==> src/rtl/pay_station.sv <==
// rtl/pay_station.sv - exit payment terminal: fee calculation, coin collection, change and refund
// Optional collection timeout is enabled by defining PAY_TIMEOUT_EN.
module pay_station #(
    parameter int TW      = 16,
    parameter int TPU     = 60,
    parameter int RATE    = 2,
    parameter int MAX_FEE = 20,
    parameter int CW      = 8,
    parameter int TIMEOUT = 30000
) (
    input  logic          clk,
    input  logic          rst,
    input  logic          req,
    input  logic [TW-1:0] entry_time,
    input  logic          coin_valid,
    input  logic [CW-1:0] coin_value,
    input  logic          cancel,
    output logic          busy,
    output logic [CW-1:0] cost,
    output logic          pay,
    output logic          refund,
    output logic          change_valid,
    output logic [CW-1:0] change,
    output logic [TW-1:0] now
);

    typedef enum logic [2:0] {
        S_IDLE,
        S_CALC,
        S_COLLECT,
        S_PAID,
        S_REFUND
    } state_t;

    localparam logic [CW:0]   RATE_W    = (CW+1)'(RATE);
    localparam logic [CW:0]   MAX_FEE_W = (CW+1)'(MAX_FEE);
    localparam logic [TW-1:0] TPU_W     = TW'(TPU);

    if (TPU < 1 || RATE < 1 || MAX_FEE < RATE || MAX_FEE >= (1 << CW) || TIMEOUT < 1) begin : g_param_check
        $error("pay_station: invalid parameter set");
    end

    state_t        state_q, state_d;
    logic [TW-1:0] now_q, now_d;
    logic [TW-1:0] remaining_q, remaining_d;
    logic [CW-1:0] cost_q, cost_d;
    logic [CW-1:0] paid_q, paid_d;
    logic [CW-1:0] change_q, change_d;
    logic          busy_q, busy_d;
    logic          pay_q, pay_d;
    logic          refund_q, refund_d;
    logic          change_valid_q, change_valid_d;

    logic [CW:0]   cost_inc;
    logic [CW-1:0] cost_sat;
    logic [TW-1:0] rem_step;
    logic [TW-1:0] rem_next;
    logic [CW:0]   paid_sum;
    logic [CW-1:0] paid_new;
    logic          tmo_hit;

`ifdef PAY_TIMEOUT_EN
    localparam int TMO_W = $clog2(TIMEOUT + 1);
    logic [TMO_W-1:0] tmo_q, tmo_d;

    // Counts consecutive coinless COLLECT cycles; any other state or a coin clears it.
    always_comb begin
        tmo_d = '0;
        if (state_q == S_COLLECT && !coin_valid) begin
            tmo_d = tmo_q + TMO_W'(1);
        end
    end

    assign tmo_hit = (state_q == S_COLLECT) && !coin_valid && (tmo_q >= TMO_W'(TIMEOUT - 1));

    always_ff @(posedge clk) begin
        if (rst) begin
            tmo_q <= '0;
        end else begin
            tmo_q <= tmo_d;
        end
    end
`else
    assign tmo_hit = 1'b0;
`endif

    always_comb begin
        cost_inc = {1'b0, cost_q} + RATE_W;
        cost_sat = (cost_inc > MAX_FEE_W) ? MAX_FEE_W[CW-1:0] : cost_inc[CW-1:0];
        rem_step = (remaining_q > TPU_W) ? TPU_W : remaining_q;
        rem_next = remaining_q - rem_step;
        paid_sum = {1'b0, paid_q} + {1'b0, coin_value};
        if (!coin_valid) begin
            paid_new = paid_q;
        end else if (paid_sum[CW]) begin
            paid_new = '1;
        end else begin
            paid_new = paid_sum[CW-1:0];
        end
    end

    always_comb begin
        state_d        = state_q;
        now_d          = now_q + TW'(1);
        remaining_d    = remaining_q;
        cost_d         = cost_q;
        paid_d         = paid_q;
        change_d       = change_q;
        pay_d          = 1'b0;
        refund_d       = 1'b0;
        change_valid_d = 1'b0;
        case (state_q)
            S_IDLE: begin
                if (req) begin
                    remaining_d = now_q - entry_time;
                    cost_d      = '0;
                    paid_d      = '0;
                    state_d     = S_CALC;
                end
            end
            S_CALC: begin
                // One billing unit per cycle; the first unit is always charged.
                cost_d      = cost_sat;
                remaining_d = rem_next;
                if (rem_next == '0 || cost_sat == MAX_FEE_W[CW-1:0]) begin
                    state_d = S_COLLECT;
                end
            end
            S_COLLECT: begin
                paid_d = paid_new;
                // Payment completion outranks cancel so a simultaneous final coin still pays.
                if (paid_new >= cost_q) begin
                    state_d        = S_PAID;
                    pay_d          = 1'b1;
                    change_valid_d = 1'b1;
                    change_d       = paid_new - cost_q;
                end else if (cancel || tmo_hit) begin
                    state_d        = S_REFUND;
                    refund_d       = 1'b1;
                    change_valid_d = 1'b1;
                    change_d       = paid_new;
                end
            end
            S_PAID:   state_d = S_IDLE;
            S_REFUND: state_d = S_IDLE;
            default:  state_d = S_IDLE;
        endcase
        busy_d = (state_d != S_IDLE);
    end

    always_ff @(posedge clk) begin
        if (rst) begin
            state_q        <= S_IDLE;
            now_q          <= '0;
            remaining_q    <= '0;
            cost_q         <= '0;
            paid_q         <= '0;
            change_q       <= '0;
            busy_q         <= 1'b0;
            pay_q          <= 1'b0;
            refund_q       <= 1'b0;
            change_valid_q <= 1'b0;
        end else begin
            state_q        <= state_d;
            now_q          <= now_d;
            remaining_q    <= remaining_d;
            cost_q         <= cost_d;
            paid_q         <= paid_d;
            change_q       <= change_d;
            busy_q         <= busy_d;
            pay_q          <= pay_d;
            refund_q       <= refund_d;
            change_valid_q <= change_valid_d;
        end
    end

    assign busy         = busy_q;
    assign cost         = cost_q;
    assign pay          = pay_q;
    assign refund       = refund_q;
    assign change_valid = change_valid_q;
    assign change       = change_q;
    assign now          = now_q;

endmodule

==> config.mk <==
export PLATFORM = ihp-sg13g2
export DESIGN_NAME = pay_station
export DESIGN_NICKNAME = d
export VERILOG_FILES = /design/src/rtl/pay_station.sv
export SDC_FILE = /design/constraint.sdc
export NUM_CORES = 1
export LEC_CHECK = 0
export ABC_AREA = 1
export BUFFER_PORTS_ARGS = -buffer_cell sg13g2_buf_2
export CAP_MARGIN = 20
export CORE_ASPECT_RATIO = 1.25
export CORE_MARGIN = 22
export CORE_UTILIZATION = 45
export DETAILED_ROUTE_END_ITERATION = 8
export HOLD_SLACK_MARGIN = 0.03
export PLACE_DENSITY_LB_ADDON = 0.15
export SLEW_MARGIN = 20
export SYNTH_ARGS = -nofsm -noshare
export SYNTH_HDL_FRONTEND = slang
export SYNTH_SLANG_ARGS = --single-unit
==> constraint.sdc <==
create_clock -name clk -period 3 [get_ports clk]
set_input_delay 0.3 -clock clk [delete_from_list [all_inputs] [get_ports clk]]
set_output_delay 0.3 -clock clk [all_outputs]
set_load 0.1 [all_outputs]
==> ihp-sg13g2_excerpts/config.mk <==
# Some lines of ihp-sg13g2/config.mk
# The design's config.mk overrides what is set with ?=.
export DONT_USE_CELLS += \
sg13g2_lgcp_1 \
sg13g2_sighold \
sg13g2_slgcp_1 \
sg13g2_dfrbp_2
export MIN_ROUTING_LAYER    ?= Metal2
export MAX_ROUTING_LAYER    ?= Metal5
==> ihp-sg13g2_excerpts/tech.lef <==
# Some lines of ihp-sg13g2/lef/sg13g2_tech.lef
LAYER Metal1
  TYPE ROUTING ;
  DIRECTION HORIZONTAL ;
  PITCH 0.42 ;
  WIDTH 0.16 ;
END Metal1
LAYER Metal2
  TYPE ROUTING ;
  DIRECTION VERTICAL ;
  PITCH 0.48 ;
  WIDTH 0.20 ;
END Metal2
LAYER Metal3
  TYPE ROUTING ;
  DIRECTION HORIZONTAL ;
  PITCH 0.42 ;
  WIDTH 0.20 ;
END Metal3
LAYER Metal4
  TYPE ROUTING ;
  DIRECTION VERTICAL ;
  PITCH 0.48 ;
  WIDTH 0.20 ;
END Metal4
LAYER Metal5
  TYPE ROUTING ;
  DIRECTION HORIZONTAL ;
  PITCH 0.42 ;
  WIDTH 0.20 ;
END Metal5
# Some lines of ihp-sg13g2/lef/sg13g2_stdcell.lef
SITE CoreSite
  CLASS CORE ;
  SIZE 0.48 BY 3.78 ;
END CoreSite
==> ihp-sg13g2_excerpts/setRC.tcl <==
# Some lines of ihp-sg13g2/setRC.tcl
# Resistance in kohm and capacitance in pF, per um of wire. Final timing uses extracted values instead.
set_layer_rc -layer Metal2 -resistance 2.53519E-03 -capacitance 1.69121E-04
set_layer_rc -layer Metal3 -resistance 1.54329E-03 -capacitance 1.82832E-04
set_layer_rc -layer Metal4 -resistance 6.31424E-04 -capacitance 1.66454E-04
set_layer_rc -layer Metal5 -resistance 6.84051E-04 -capacitance 8.57431E-05
set_wire_rc -signal -resistance 2.07259E-03 -capacitance 1.73072E-04
set_wire_rc -clock -resistance 2.48603E-03 -capacitance 1.44812E-04
==> ihp-sg13g2_excerpts/cells.lib <==
/* Excerpt of the cell library that the flow read, with its values unchanged. It holds, for a
   selection of cell families, the type with the most total area after synthesis (run 1). Some cells
   of the worst setup path after layout (run 1) are included. Some of that path's arcs have their
   delay table, with only the index points near the path's slews and loads. Of an arc's conditions,
   only those that set its delay on the path are kept. The other tables are samples, cut to their
   first index points. Everything else is left out. */
/* ihp-sg13g2/lib/sg13g2_stdcell_typ_1p20V_25C.lib */
library (sg13g2_stdcell_typ_1p20V_25C) {
  delay_model : table_lookup;
  capacitive_load_unit (1,pf);
  leakage_power_unit : "1pW";
  time_unit : "1ns";
  voltage_unit : "1V";
  nom_temperature : 25;
  nom_voltage : 1.2;
  operating_conditions (sg13g2_stdcell_typ_1p20V_25C) {
    process : 1;
    temperature : 25;
    voltage : 1.2;
  }
  lu_table_template (TIMING_DELAY_7x7ds1) {
    variable_1 : input_net_transition;
    variable_2 : total_output_net_capacitance;
  }
  power_lut_template (passive_POWER_7x1ds1) {
    variable_1 : input_transition_time;
  }
  cell (sg13g2_a21oi_1) {
    area : 9.072;
    cell_leakage_power : 114.477;
    pin (Y) {
      direction : "output";
      function : "!((A1*A2)+B1)";
      max_capacitance : 0.3;
    }
    pin (A1) {
      direction : "input";
      capacitance : 0.00301392;
    }
    pin (A2) {
      direction : "input";
      capacitance : 0.00304949;
    }
    pin (B1) {
      direction : "input";
      capacitance : 0.00287829;
    }
  }
  cell (sg13g2_a21oi_2) {
    area : 14.5152;
    pin (Y) {
      direction : "output";
      function : "!((A1*A2)+B1)";
      max_capacitance : 0.6;
      timing () {
        related_pin : "A1";
        timing_sense : negative_unate;
        timing_type : combinational;
        cell_rise (TIMING_DELAY_7x7ds1) {
          index_1 ("0.0186, 0.0966, 0.174");
          index_2 ("0.001, 0.0468");
          values ( \
            "0.0426892, 0.17852", \
            "0.0672979, 0.210893", \
            "0.0802396, 0.238021" \
          );
        }
      }
    }
    pin (A1) {
      direction : "input";
      capacitance : 0.00581304;
    }
    pin (A2) {
      direction : "input";
      capacitance : 0.00608028;
    }
    pin (B1) {
      direction : "input";
      capacitance : 0.00564011;
    }
  }
  cell (sg13g2_dfrbpq_1) {
    area : 48.9888;
    cell_leakage_power : 510.516;
    pin (Q) {
      direction : "output";
      function : "IQ";
      max_capacitance : 0.3;
      timing () {
        related_pin : "CLK";
        timing_sense : non_unate;
        timing_type : rising_edge;
        cell_rise (TIMING_DELAY_7x7ds1) {
          index_1 ("0.0186, 0.0966");
          index_2 ("0.0234, 0.039, 0.0648");
          values ( \
            "0.221556, 0.264872, 0.336742", \
            "0.259702, 0.303134, 0.374646" \
          );
        }
      }
    }
    pin (CLK) {
      direction : "input";
      capacitance : 0.00276968;
      internal_power () {
        rise_power (passive_POWER_7x1ds1) {
          index_1 ("0.0186, 0.0966");
          values ( \
            "0.0110468, 0.0106605" \
          );
        }
      }
    }
    pin (D) {
      direction : "input";
      capacitance : 0.00141962;
    }
    pin (RESET_B) {
      direction : "input";
      capacitance : 0.00508666;
    }
    ff (IQ,IQN) {
      clear : "RESET_B'";
      clocked_on : "CLK";
      next_state : "D";
    }
  }
  cell (sg13g2_inv_1) {
    area : 5.4432;
    cell_leakage_power : 63.0032;
    pin (Y) {
      direction : "output";
      function : "!(A)";
      max_capacitance : 0.3;
    }
    pin (A) {
      direction : "input";
      capacitance : 0.00286745;
    }
  }
  cell (sg13g2_nand2_1) {
    area : 7.2576;
    cell_leakage_power : 81.2456;
    pin (Y) {
      direction : "output";
      function : "!(A*B)";
      max_capacitance : 0.3;
    }
    pin (A) {
      direction : "input";
      capacitance : 0.00288593;
    }
    pin (B) {
      direction : "input";
      capacitance : 0.00297812;
    }
  }
  cell (sg13g2_nand2_2) {
    area : 10.8864;
    pin (Y) {
      direction : "output";
      function : "!(A*B)";
      max_capacitance : 0.6;
      timing () {
        related_pin : "A";
        timing_sense : negative_unate;
        timing_type : combinational;
        cell_rise (TIMING_DELAY_7x7ds1) {
          index_1 ("0.0186, 0.0966");
          index_2 ("0.001, 0.0468");
          values ( \
            "0.0204448, 0.0866931", \
            "0.0389719, 0.129352" \
          );
        }
      }
    }
    pin (A) {
      direction : "input";
      capacitance : 0.00559162;
    }
    pin (B) {
      direction : "input";
      capacitance : 0.00571313;
    }
  }
  cell (sg13g2_nor2_1) {
    area : 7.2576;
    cell_leakage_power : 82.9235;
    pin (Y) {
      direction : "output";
      function : "!(A+B)";
      max_capacitance : 0.3;
    }
    pin (A) {
      direction : "input";
      capacitance : 0.00304068;
    }
    pin (B) {
      direction : "input";
      capacitance : 0.00291906;
    }
  }
  cell (sg13g2_o21ai_1) {
    area : 9.072;
    pin (Y) {
      direction : "output";
      function : "!((A1+A2)*B1)";
      max_capacitance : 0.3;
      timing () {
        related_pin : "A1";
        timing_sense : negative_unate;
        timing_type : combinational;
        cell_rise (TIMING_DELAY_7x7ds1) {
          index_1 ("0.0186, 0.0966");
          index_2 ("0.001, 0.0234, 0.039");
          values ( \
            "0.0668415, 0.223627, 0.330984", \
            "0.0953483, 0.256032, 0.363672" \
          );
        }
      }
    }
    pin (A1) {
      direction : "input";
      capacitance : 0.00337155;
    }
    pin (A2) {
      direction : "input";
      capacitance : 0.0033406;
    }
    pin (B1) {
      direction : "input";
      capacitance : 0.00320963;
    }
  }
  cell (sg13g2_xnor2_1) {
    area : 14.5152;
    pin (Y) {
      direction : "output";
      function : "!(A^B)";
      max_capacitance : 0.3;
      timing () {
        related_pin : "B";
        timing_sense : positive_unate;
        timing_type : combinational;
        when : "A";
        cell_fall (TIMING_DELAY_7x7ds1) {
          index_1 ("0.0186, 0.0966");
          index_2 ("0.001, 0.0234");
          values ( \
            "0.0719399, 0.16319", \
            "0.103958, 0.197621" \
          );
        }
      }
    }
    pin (A) {
      direction : "input";
      capacitance : 0.00562179;
    }
    pin (B) {
      direction : "input";
      capacitance : 0.00508831;
    }
  }
}
# == After elaboration in Yosys (flattened, before gate mapping) ==
# Cells that the tools add are included.
# totals
regBits,63
output_inout_bits,36
elab_cells,55
# op_classes
add_sub_neg,6
n_lt_le_gt_ge,3
n_eq_ne,4
n_mux,19
n_bitwise,1
reduce_logical,12
# ops
operator,n
$mux 8,6
$mux 16,2
$pmux 16 s2,1
$pmux 8 s2,2
$sub 16x16->16,2
$add 16x1->16 const B,1
$gt 16x6->1 const B,1
$logic_not 16->1,1
$mux 3,4
$add 8x2->9 const B,1
$add 8x8->9,1
$gt 9x5->1 const B,1
$pmux 3 s3,1
$eq 8x5->1 const B,1
$ge 8x8->1,1
$sub 8x8->8,1
$reduce_and 2->1,3
$reduce_bool 2->1,3
$eq 3x1->1 const B,1
$eq 3x2->1 const B,1
$logic_not 3->1,1
$mux 1,3
$reduce_bool 3->1,1
$reduce_or 3->1,1
other kinds (4),4

# == Logic depth before layout (Yosys ltp) ==
# Gate-level depths: netlist (run 1).
# logic_depth
ltp_word,8
mapped_depth,28
mapped_depth_nobuf,28

# == Least setup slack after synthesis (run 1) ==
# Ideal clock, no wire load.
# synth_path
path_kind,reg2reg
from,"register now_q[1], in the netlist now[1]"
to,register remaining_q[14]
setup_ns,0.125
arrival_ns,2.265
t_required_ns,2.875
path_slack_ns,0.610
stages_incl_launch_ff,21
period_less_slack_ns,2.390
path_cell_list,dfrbpq_1 > xnor2_1 > nand2_1 > o21ai_1 > nand2_1 > o21ai_1 > a21oi_1 > a21oi_2 > o21ai_1 > a21oi_1 > o21ai_1 > a21oi_1 > nand2_1 > a21oi_1 > nand2_1 > nand2_1 > nand2_1 > a21oi_1 > a21oi_1 > o21ai_1 > a21oi_1
# synth_between
elab_chain_len,3
# synth_lines
item,line_no,source
from (decl),44,"logic [TW-1:0] now_q, now_d;"
from (signal assigned),165,now_q <= now_d;
$sub 16x16->16,115,remaining_d = now_q - entry_time;
$mux 16,114,if (req) begin
$pmux 16 s2,112,case (state_q)
to (signal assigned),166,remaining_q <= remaining_d;
to (decl),45,"logic [TW-1:0] remaining_q, remaining_d;"
# Every way passes these cells. The select of a mux whose other input is x is not followed.
# A chain may end at the register's enable or synchronous reset.

# == Worst setup path after layout (run 1) ==
# layout_path
from,register paid_q[0]
to,"register change_q[5], in the netlist change[5]"
# layout_between
elab_chain_len,6
# layout_lines
item,line_no,source
from (decl),47,"logic [CW-1:0] paid_q, paid_d;"
from (signal assigned),168,paid_q <= paid_d;
$add 8x8->9,92,"paid_sum = {1'b0, paid_q} + {1'b0, coin_value};"
$mux 8,95,end else if (paid_sum[CW]) begin
$mux 8 (*),93,if (!coin_valid) begin
$ge 8x8->1,132,if (paid_new >= cost_q) begin
$reduce_bool 2->1 (no line),n/a,
$reduce_and 2->1 (no line),n/a,
to (signal assigned),169,change_q <= change_d;
to (decl),48,"logic [CW-1:0] change_q, change_d;"
# Mark *: on every way between the ends. The rest lies on a longest branch, timed or not. The select of a mux whose other input is x is not followed.

# == Cells and area after synthesis (run 1), for the excerpt's cell types ==
# synth_cells_by_type
cell,n,area_um2
dfrbpq_1,60,2939.3
nand2_1,106,769.3
nor2_1,73,529.8
a21oi_1,50,453.6
inv_1,69,375.6
o21ai_1,40,362.9
xnor2_1,23,333.8
nand2_2,24,261.3
a21oi_2,5,72.6
other types (22),115,1137.6
all cells,565,7235.8

# == Worst setup path after layout (run 1), arc by arc ==
# With extracted wires. A load is pins plus wire; the timer also models wire resistance, so a delay can differ from the table's value at that load.
# layout_launch
path_kind,reg2reg
launch_clk_at_ns,0.2893
# layout_arcs
cell,pins,edges,wire_delay_in_ns,input_transition_ns,output_load_pF,cell_delay_ns,t_out_ns
dfrbpq_1,CLK to Q,rise to rise,0.0000,0.0269,0.0262,0.2331,0.5224
nand2_2,A to Y,rise to fall,0.0007,0.1122,0.0120,0.0814,0.6044
o21ai_1,A1 to Y,fall to rise,0.0002,0.0607,0.0129,0.1665,0.7710
nand2_2,A to Y,rise to fall,0.0001,0.1577,0.0072,0.0770,0.8481
nand2_2,A to Y,fall to rise,0.0001,0.0556,0.0129,0.0493,0.8975
nand2_2,A to Y,rise to fall,0.0002,0.0447,0.0063,0.0471,0.9447
nand2_2,A to Y,fall to rise,0.0000,0.0432,0.0120,0.0439,0.9887
nand2_2,A to Y,rise to fall,0.0001,0.0432,0.0059,0.0458,1.0347
nand2_2,A to Y,fall to rise,0.0000,0.0418,0.0117,0.0431,1.0778
nand2_2,A to Y,rise to fall,0.0000,0.0431,0.0063,0.0467,1.1246
nand2_2,A to Y,fall to rise,0.0001,0.0433,0.0121,0.0443,1.1689
nand2_2,A to Y,rise to fall,0.0000,0.0430,0.0104,0.0562,1.2252
[... 4 more ...],n/a,n/a,n/a,n/a,n/a,n/a,n/a
nand2_2,A to Y,rise to fall,0.0001,0.0465,0.0134,0.0645,1.6265
xnor2_1,B to Y,fall to fall,0.0001,0.0542,0.0066,0.1096,1.7362
nand3_1,B to Y,fall to rise,0.0000,0.0664,0.0123,0.0833,1.8196
nand3_1,A to Y,rise to fall,0.0001,0.0725,0.0077,0.1048,1.9244
nand2_2,A to Y,fall to rise,0.0001,0.0913,0.0198,0.0740,1.9985
nand3_1,A to Y,rise to fall,0.0003,0.0644,0.0141,0.1423,2.1410
nor2b_2,A to Y,fall to rise,0.0001,0.1607,0.0314,0.1724,2.3136
nand2_2,A to Y,rise to fall,0.0003,0.1619,0.0088,0.0825,2.3965
nand2_2,A to Y,fall to rise,0.0001,0.0599,0.0082,0.0426,2.4392
buf_1,A to X,rise to rise,0.0001,0.0398,0.0398,0.1700,2.6093
nand2_2,A to Y,rise to fall,0.0008,0.1674,0.0077,0.0804,2.6904
a21oi_2,A1 to Y,fall to rise,0.0001,0.0582,0.0049,0.0671,2.7576
# layout_path_end
arrival_ns,2.7577
t_required_ns,3.1645
path_slack_ns,0.4069

==> impl_results.md, run 1 <==
* Main synth FF type: dfrbpq_1
* Cts repair resizes at 0
* FMAX at approximately 390 MHz
* Clock power frac at 41.9%
* Hold Violations, Final at 0
* Worst-skew pair later-pin latency at 0.29 ns
* Final std cells w/o fill at 709
* Tmin final at 2.59 ns
* WL final at 13.9 mm
* Max-fanout violation count at 1
* CP startpoint kind: register
* Post-CTS Setup Bufs at 0
* Drt drc at 0
* H-tree depth at 4
* Part of the cycle the worst path needs at 86.4%
* Final ANT Viol Nets at 0
* CTS Root Cell: buf_8
* Worst Path Max Fanout at 8
* Slew headroom at 82.6%
* Synth warnings at 1
* Die area at between 0.02 and 0.03 mm2
* First-pass GRT wire length at 22.4 mm
* Worst vdd ir at 0.00276 V
* Die Span Y at 186 um
* Final RePlAce weighted congestion at between 0.4 and 0.5
* Crit. End Element: register
* Sw frac at between 20 and 25%
* Initial antenna violation count at 0
* Final setup fails at 0
* Synth cell types at 31
* Nets at around 740
* Clk buf depth at 2
* Clk sink count at 60
* GR Overflow Total at 0
* Commonest non-fill, non-tap cell in the layout: nand2_1
* Share of layout cells above drive strength 1 at between 10% and 20%
* Worst Path Required at 3.16 ns
* RSZ-0062 raised after global routing: false
* Rows at 37
* 1st-iter DRT viols at ~180
* Drt first pass iters at 4
* Mapped Cells at 565
* Worst Path Arrival at 2.76 ns
* Share of total power in combinational logic at 13.3%
* Seq cells post-synth at 60
* Hold buffer count at cts at 0
* Slew @ Worst Pin at 0.437 ns
* Pwr Density at 293 mW/mm2
* Starting Density at ~46%
* Input/output buffers at 61
* Clk slew on worst S/H paths at roughly 0.03 ns
* Antenna cells at 0
* Largest net degree at the start of global routing at 17
* Post-DP Area at 0.00821 mm2
* FILL cells at between 900 and 1,000
* Final Max Tran Viols at 0
* Mean Syn Cell Area at around 13 um2
* Leak Pwr at 462 nW
* DR WL/cell at 19.6 um
* Failing checks: max-fanout violations
* Most frequent cells in the layout: 106 x nand2_1, 73 x inv_1, 73 x nor2_1
* Fin Setup TNS at 0 ns
* Die width at between 150 and 200 um
* HPWL after detailed placement at 11.3 mm
* Well Taps at 0
* Cell Count Post-Placement at 688
* Status: finished with violations
* Flop pwr share at roughly 45%
* Post-route cell area at 0.00898 mm2
* Core Box Area at ~0.016 mm2
* Io pins at between 60 and 70
* Worst min path class: in2reg
* Num CTS Buffers at 17
* Psw at ~0.00057 W
* Routed via count at 3,729
* Layout area overhead at 24.1%
* All-Layer GR Usage at 6.85%
* P_int at about 0.0021 W
* Power Total at 0.00263 W
* CP Class: reg2reg
* Post-synthesis sequential area ratio at 40.6%
* CTS tree: done
* Hold WS at 0.165 ns
* Clock skew at between 0.006 and 0.007 ns
* Vias in the first global route at around 3,800
* Via density at 5.26
* Max-Cap Viols at 0
* Synth Cell Area at slightly above 0.007 mm2
worst max-delay path: stages, from the launching register on:
cell      delay, ns
dfrbpq_1       0.23
nand2_2        0.08
o21ai_1        0.17
nand2_2        0.08
nand2_2        0.05
nand2_2        0.05
nand2_2        0.04
nand2_2        0.05
nand2_2        0.04
nand2_2        0.05
nand2_2        0.04
nand2_2        0.06
nand3_1        0.07
nand2_2        0.07
and2_1         0.13
nand2_2        0.05
nand2_2        0.06
xnor2_1        0.11
nand3_1        0.08
nand3_1        0.10
nand2_2        0.07
nand3_1        0.14
nor2b_2        0.17
nand2_2        0.08
nand2_2        0.04
buf_1          0.17
nand2_2        0.08
a21oi_2        0.07
per-layer routing:
layer   wire length (um)  vias up  global-route usage [%]
Metal3              5170       82                    9.36
Metal1                 -     2073                       -
Metal2              8120     1572                    18.9
Metal5                 4        -                       0
Metal4               567        2                   0.334
layout make-up:
class                   instances  area (um2)  share of cell area, %
inverters                      70         383                   4.26
clock buffers                  17         749                   8.35
repair buffers                 79         684                   7.62
flip-flops and latches         60        2940                   32.7
tie cells                      63         457                   5.09
multi-input cells             416        3740                   41.7
clock inverters                 4        21.8                  0.243
path summary, 6_finish.rpt:
kind / from / endpoint / slack (ns) / cells past startpoint
max: paid_q[0] / change[5] / 0.41 / 27
min: rst / paid_q[7] / 0.16 / 2
max reg2reg: paid_q[0] / change[5] / 0.41 / 27
min reg2reg: remaining_q[1] / remaining_q[1] / 0.30 / 2
cells in the mapped netlist, types with 3 or more instances:
| cell type | count | area [um2] |
|---|---|---|
| o21ai_1 | 40 | 363 |
| xnor2_1 | 23 | 334 |
| nand2b_1 | 12 | 109 |
| nand3_1 | 21 | 191 |
| nand2_1 | 106 | 769 |
| nor2b_1 | 15 | 136 |
| dfrbpq_1 | 60 | 2940 |
| nand2_2 | 24 | 261 |
| a21oi_1 | 50 | 454 |
| buf_1 | 13 | 94.3 |
| a21oi_2 | 5 | 72.6 |
| inv_1 | 69 | 376 |
| nor3_1 | 20 | 181 |
| nor2_1 | 73 | 530 |
| a21o_1 | 4 | 50.8 |
| a221oi_1 | 3 | 43.5 |
| xor2_1 | 8 | 116 |
state kept, by name (all words and copies together) (netlist names):
name	cells
busy	1
change	8
change_valid	1
cost	5
now	16
paid_q	8
pay	1
refund	1
remaining_q	16
state_q	3
cell families after synthesis:
group                     after synthesis  synth area share, %
DFF                                    60                 40.6
and+or+nand+nor                       281                 31.6
other                                   2                0.201
AOI/OAI and AO/OA                     104                 13.9
xor gates and xnor gates               31                 6.22
buffers and inverters                  87                 7.45
power groups by stage:
stage          clock (W)  combinational (W)  sequential (W)
2_1_floorplan          0           0.000225         0.00122
3_3_place_gp           0           0.000343         0.00119
3_5_place_dp           0           0.000350         0.00119
6_report         0.00110           0.000350         0.00118
4_1_cts          0.00112           0.000352         0.00118
5_1_grt          0.00116           0.000394         0.00118
per-stage QoR:
step                      utilization, %  worst slack (ns)
after floorplan                        -             0.610
after CTS                           56.7             0.406
after detailed placement            51.8             0.282
after global placement              51.8             0.467
final                               56.7             0.407
after global routing                56.7            0.0828
Note: power is estimated with default switching activity, not from simulation.
==> inputs of run 2 (changes only) <==
--- a/config.mk
+++ b/config.mk
@@ -13,7 +13,7 @@
 export CORE_UTILIZATION = 45
 export DETAILED_ROUTE_END_ITERATION = 8
 export HOLD_SLACK_MARGIN = 0.03
-export PLACE_DENSITY_LB_ADDON = 0.15
+export PLACE_DENSITY = 0.7
 export SLEW_MARGIN = 20
 export SYNTH_ARGS = -nofsm -noshare
 export SYNTH_HDL_FRONTEND = slang
==> run 2 against run 1 <==
  * The flow still finishes with violations (max-fanout violations)
  * Worst setup slack got worse by 0.043 ns
  * Cell count fell by 0.14%
  * Sequential power barely moved
  * First-iteration DRC count fell by 11%
  * Fmax fell by 1.6%
  * Combinational power barely moved
==> impl_results.md, run 2 (synthesis results as in run 1) <==
* Clk slew on worst S/H paths at 0.03 ns (about the same)
* Grt Metal2 use at 18.1% (was 18.9%)
* Hold Path Origin: rst (unchanged)
* Final setup margin at 0.363 ns (was 0.407 ns)
* Most frequent CP cell: nand2_2 (unchanged)
* Drt drc at 0 (unchanged)
* CTS Root Cell: buf_8 (unchanged)
* Drt first pass iters at 4 (unchanged)
* Reg2reg path depth at 28 (was 27)
* Final ANT Viol Nets at 0 (unchanged)
* Cts repair resizes at 0 (unchanged)
* Multi-input logic area at 0.00374 mm2 (unchanged)
* GR Overflow Total at 0 (unchanged)
* Crit. End Element: register (unchanged)
* First-pass GRT wire length at 22.3 mm (was 22.4 mm)
* Dpl ws at 0.320 ns (was 0.282 ns)
* Hold Path Depth at 2 (unchanged)
* Post-CTS Setup Bufs at 0 (unchanged)
* Cell Count Post-Placement at 687 (was 688)
* Grt Metal3 use at 9.61% (was 9.36%)
* Worst Path Required at 3.18 ns (was 3.16 ns)
* Worst Path Arrival at 2.81 ns (was 2.76 ns)
* H-tree depth at 4 (unchanged)
* Input/output buffers at 61 (unchanged)
* RR Startpoint: paid_q[0] (unchanged)
* Sequential Area at 0.00294 mm2 (unchanged)
* Most frequent cells in the layout: 106 x nand2_1, 73 x inv_1, 73 x nor2_1 (unchanged)
* GRT Metal4 Usage at 0.365% (was 0.334%)
* Die area at 0.0292 mm2 (unchanged)
* Hold WS at 0.207 ns (was 0.165 ns)
* Metal2 WL at 7.75 mm (was 8.12 mm)
* Worst-skew pair later-pin latency at 0.30 ns (was 0.29 ns)
* Fin Setup TNS at 0 ns (unchanged)
* Die width at 157 um (unchanged)
* Starting Density at 45.7% (unchanged)
* CP startpoint kind: register (unchanged)
* Io pins at 65 (unchanged)
* Reg-to-reg critical path endpoint: change[4] (was change[5])
* Final std cells w/o fill at 708 (was 709)
* Metal4 WL at 752 um (was 567 um)
* Leak Pwr at 471 nW (was 462 nW)
* Routed via count at 3,756 (was 3,729)
* Share of layout cells above drive strength 1 at 15.7% (about the same)
* Max-Cap Viols at 0 (unchanged)
* Well Taps at 0 (unchanged)
* Num CTS Buffers at 17 (unchanged)
* Slew headroom at 82.7% (was 82.6%)
* CTS tree: done (unchanged)
* Worst vdd ir at 0.00408 V (was 0.00276 V)
* Tmin final at 2.64 ns (was 2.59 ns)
* Hold Violations, Final at 0 (unchanged)
* Final Max Tran Viols at 0 (unchanged)
* Final setup fails at 0 (unchanged)
* Part of the cycle the worst path needs at 87.9% (was 86.4%)
* Commonest non-fill, non-tap cell in the layout: nand2_1 (unchanged)
* Vias in the first global route at 3,738 (was 3,782)
* Antenna cells at 0 (unchanged)
* Hold Crit Endpoint: remaining_q[5] (was paid_q[7])
* DR WL/cell at 19.6 um (about the same)
* Power Total at 0.00263 W (about the same)
* All-Layer GR Usage at 6.75% (was 6.85%)
* FILL cells at 927 (was 980)
* Status: finished with violations (unchanged)
* Worst min path class: in2reg (unchanged)
* Core Box Area at 0.0158 mm2 (unchanged)
* CP Class: reg2reg (unchanged)
* Clock skew at 0.0109 ns (was 0.00686 ns)
* GR peak layer: Metal2 (unchanged)
* Clk buf depth at 2 (unchanged)
* FF-to-FF setup slack at 0.36 ns (was 0.41 ns)
* Die Span Y at 186 um (unchanged)
* Max-fanout violation count at 1 (unchanged)
* Clk sink count at 60 (unchanged)
* WL final at 13.8 mm (was 13.9 mm)
* Pwr Density at 293 mW/mm2 (about the same)
* 1st-iter DRT viols at 159 (was 179)
* Failing checks: max-fanout violations (unchanged)
* Final RePlAce weighted congestion at 0.506 (was 0.493)
* Metal3 Routed Length at 5.34 mm (was 5.17 mm)
* HPWL after detailed placement at 11.0 mm (was 11.3 mm)
* Worst Path Max Fanout at 8 (unchanged)
* Largest net degree at the start of global routing at 17 (unchanged)
* Hold buffer count at cts at 0 (unchanged)
* Layout area overhead at 24.0% (was 24.1%)
* Slew @ Worst Pin at 0.435 ns (was 0.437 ns)
* FMAX at 379 MHz (was 386 MHz)
* Slowest CP cell: dfrbpq_1 (unchanged)
* RSZ-0062 raised after global routing: false (unchanged)
* Rows at 37 (unchanged)
* Crit path largest cell delay at 0.23 ns (about the same)
* Initial antenna violation count at 0 (unchanged)
* Nets at 735 (was 736)
* Via density at 5.31 (was 5.26)
## run 2: changes by cell type in the layout (fill, tap and decap cells not counted), sizes merged
cell and change:
buf -1
## run 2: how the worst max path moves through the flow
stage | start | slack (ns) | to
2_1_floorplan | now[1] | 0.61 | remaining_q[14]
3_3_place_gp | coin_value[0] | 0.48 | change[0]
3_5_place_dp | coin_value[0] | 0.32 | change[2]
4_1_cts | paid_q[0] | 0.39 | change[4]
5_1_grt | paid_q[0] | 0.09 | change[0]
6_report | paid_q[0] | 0.36 | change[4]
## run 2: power breakdown
group	switching (W)	internal, W	total, W
clock network	0.000300	0.000800	0.00110
registers	0.0000272	0.00115	0.00118
logic	0.000237	0.000111	0.000348
## run 2: cell type report
class | count | share of cell area [%]
multi-input combinational | 416 | 41.7
sequential | 60 | 32.8
clock buffer | 17 | 8.35
timing repair buffer | 78 | 7.54
tie | 63 | 5.10
inverter | 70 | 4.27
clock inverter | 4 | 0.243
## run 2: worst max-delay path: cells and delay by family (launching register included)
kind	cells	cell delay, ns
compound gates	1	0.16
xor+xnor	1	0.13
buf+inv	1	0.17
flops	1	0.23
simple gates	25	1.84
## run 2: routing by layer
layer / share of wire (%) / vias to the layer above
Metal5: 0 / -
Metal4: 5.4 / 0
Metal3: 39 / 125
Metal2: 56 / 1566
Metal1: - / 2065
## run 2: through the flow
step                instance area [um2]  utilization [%]
floorplan                          7680                -
global placement                   8200             51.8
detailed placement                 8200             51.8
CTS                                8970             56.6
global route                       8970             56.6
finish                             8970             56.6
==> inputs of run 3 (changes only) <==
==> constraint.sdc (replaced) <==
create_clock -name clk -period 3.31 [get_ports clk]
set_input_delay 0.331 -clock clk [delete_from_list [all_inputs] [get_ports clk]]
set_output_delay 0.331 -clock clk [all_outputs]
set_load 0.1 [all_outputs]
==> run 3 against run 2 <==
  * The flow still finishes with violations (max-fanout violations)
  * Worst hold slack gained 0.032 ns
  * Sequential share of layout area is essentially flat
  * Design area is essentially flat
  * Register-to-register slack gained 0.33 ns
  * Combinational power shrank 8.9%
  * Critical path depth is the same
  * Utilization is essentially flat
  * Fmax grew 0.65%
  * Wire length shrank 1.8%
  * Count of clock-buffer cells in the layout is the same
==> impl_results.md, run 3 (synthesis results as in run 1) <==
* Worst vdd ir at 0.0106 V (was 0.00408 V)
* Most frequent CP cell: nand2_2 (unchanged)
* Hold buffer count at cts at 0 (unchanged)
* Reg-to-reg critical path endpoint: change[4] (unchanged)
* Vias in the first global route at 3,634 (was 3,738)
* Max-Cap Viols at 0 (unchanged)
* Failing checks: max-fanout violations (unchanged)
* FMAX at 382 MHz (was 379 MHz)
* Largest net degree at the start of global routing at 17 (unchanged)
* Post-CTS Setup Bufs at 0 (unchanged)
* Slew headroom at 82.9% (was 82.7%)
* Hold Path Origin: rst (unchanged)
* Die Span Y at 186 um (unchanged)
* Tmin final at 2.62 ns (was 2.64 ns)
* Core Box Area at 0.0158 mm2 (unchanged)
* Final Max Tran Viols at 0 (unchanged)
* Commonest non-fill, non-tap cell in the layout: nand2_1 (unchanged)
* Metal4 WL at 526 um (was 752 um)
* Worst Path Max Fanout at 8 (unchanged)
* Die area at 0.0292 mm2 (unchanged)
* HPWL after detailed placement at 11.0 mm (unchanged)
* CP startpoint kind: register (unchanged)
* All-Layer GR Usage at 6.73% (was 6.75%)
* FF-to-FF setup slack at 0.69 ns (was 0.36 ns)
* Worst-skew pair later-pin latency at 0.29 ns (was 0.30 ns)
* Clk slew on worst S/H paths at 0.03 ns (about the same)
* Cts repair resizes at 0 (unchanged)
* Clk sink count at 60 (unchanged)
* Metal2 WL at 7.78 mm (was 7.75 mm)
* Initial antenna violation count at 0 (unchanged)
* CP delay by family, top: simple AND/OR/NAND/NOR gates (unchanged)
* Num CTS Buffers at 17 (unchanged)
* Share of layout cells above drive strength 1 at 15.7% (about the same)
* Drt first pass iters at 4 (unchanged)
* Antenna cells at 0 (unchanged)
* Slew @ Worst Pin at 0.430 ns (was 0.435 ns)
* Part of the cycle the worst path needs at 79.1% (was 87.9%)
* Drt drc at 0 (unchanged)
* GR Overflow Total at 0 (unchanged)
* Nets at 736 (was 735)
* H-tree depth at 4 (unchanged)
* Rows at 37 (unchanged)
* Clk buf depth at 2 (unchanged)
* 1st-iter DRT viols at 191 (was 159)
* Worst min path class: in2reg (unchanged)
* Crit. End Element: register (unchanged)
* Max-fanout violation count at 1 (unchanged)
* CTS tree: done (unchanged)
* Final setup fails at 0 (unchanged)
* Reg2reg path depth at 28 (unchanged)
* Status: finished with violations (unchanged)
* CP Buf/Inv Count at 1 (unchanged)
* Hold WS at 0.238 ns (was 0.207 ns)
* Worst Path Arrival at 2.79 ns (was 2.81 ns)
* Most frequent cells in the layout: 106 x nand2_1, 73 x inv_1, 73 x nor2_1 (unchanged)
* Final ANT Viol Nets at 0 (unchanged)
* Io pins at 65 (unchanged)
* Uppermost layer routed: Metal4 (unchanged)
* Input/output buffers at 61 (unchanged)
* Die width at 157 um (unchanged)
* Layout area overhead at 24.1% (was 24.0%)
* Clock skew at 0.00586 ns (was 0.0109 ns)
* Final RePlAce weighted congestion at 0.506 (about the same)
* WL final at 13.6 mm (was 13.8 mm)
* Worst Path Required at 3.48 ns (was 3.18 ns)
* RR Startpoint: paid_q[0] (unchanged)
* Hold Crit Endpoint: remaining_q[5] (unchanged)
* CTS Root Cell: buf_8 (unchanged)
* Crit path largest cell delay at 0.23 ns (about the same)
* Leak Pwr at 468 nW (was 471 nW)
* Pwr Density at 265 mW/mm2 (was 293 mW/mm2)
* Fin Setup TNS at 0 ns (unchanged)
* First-pass GRT wire length at 22.0 mm (was 22.3 mm)
* Via density at 5.26 (was 5.31)
* CP Class: reg2reg (unchanged)
* Routed via count at 3,726 (was 3,756)
* Hold Violations, Final at 0 (unchanged)
* Hold Path Depth at 2 (unchanged)
* RSZ-0062 raised after global routing: false (unchanged)
* Starting Density at 45.7% (unchanged)
* Well Taps at 0 (unchanged)
* Metal3 Routed Length at 5.29 mm (was 5.34 mm)
* DR WL/cell at 19.2 um (was 19.6 um)
* Slowest CP cell: dfrbpq_1 (unchanged)
[run 3: worst max path at each step]
| stage | from | endpoint | slack [ns] | depth (start not counted) |
|---|---|---|---|---|
| global placement | coin_value[0] | change[3] | 0.75 | 29 |
| CTS | paid_q[1] | change[4] | 0.71 | 29 |
| finish | paid_q[0] | change[4] | 0.69 | 28 |
| global route | paid_q[1] | change[4] | 0.39 | 29 |
| floorplan | now[1] | remaining_q[14] | 0.92 | 20 |
| detailed placement | coin_value[1] | change[4] | 0.57 | 30 |
[run 3: routing by layer]
| metal | global-route usage, % | vias up |
|---|---|---|
| Metal1 | - | 2067 |
| Metal2 | 18.3 | 1574 |
| Metal3 | 9.55 | 85 |
| Metal4 | 0.127 | 0 |
| Metal5 | 0 | - |
[run 3: where the power goes]
part	total (W)	switching (W)	internal, W
registers	0.00107	0.0000244	0.00104
clock network	0.000998	0.000272	0.000725
logic	0.000317	0.000216	0.000101
total	0.00238	0.000512	0.00187
[run 3: final cells by class]
| cell class | count | area [um2] |
|---|---|---|
| clock inverters | 4 | 21.8 |
| multi-input cells | 416 | 3740 |
| fillers | 936 | 6870 |
| repair buffers | 79 | 684 |
| tie cells | 63 | 457 |
| inverters | 70 | 383 |
| clock buffers | 17 | 749 |
| flip-flops and latches | 60 | 2940 |
[run 3: through the flow]
stage / worst slack (ns) / util [%] / total power [W] / instances / area (um2)
6_report: 0.690 / 56.7 / 0.00238 / 709 / 8980
5_1_grt: 0.387 / 56.7 / 0.00248 / 709 / 8980
2_1_floorplan: 0.920 / - / 0.00131 / 626 / 7680
4_1_cts: 0.713 / 56.7 / 0.00240 / 709 / 8980
3_5_place_dp: 0.571 / 51.8 / 0.00139 / 688 / 8210
3_3_place_gp: 0.746 / 51.8 / 0.00138 / 688 / 8210
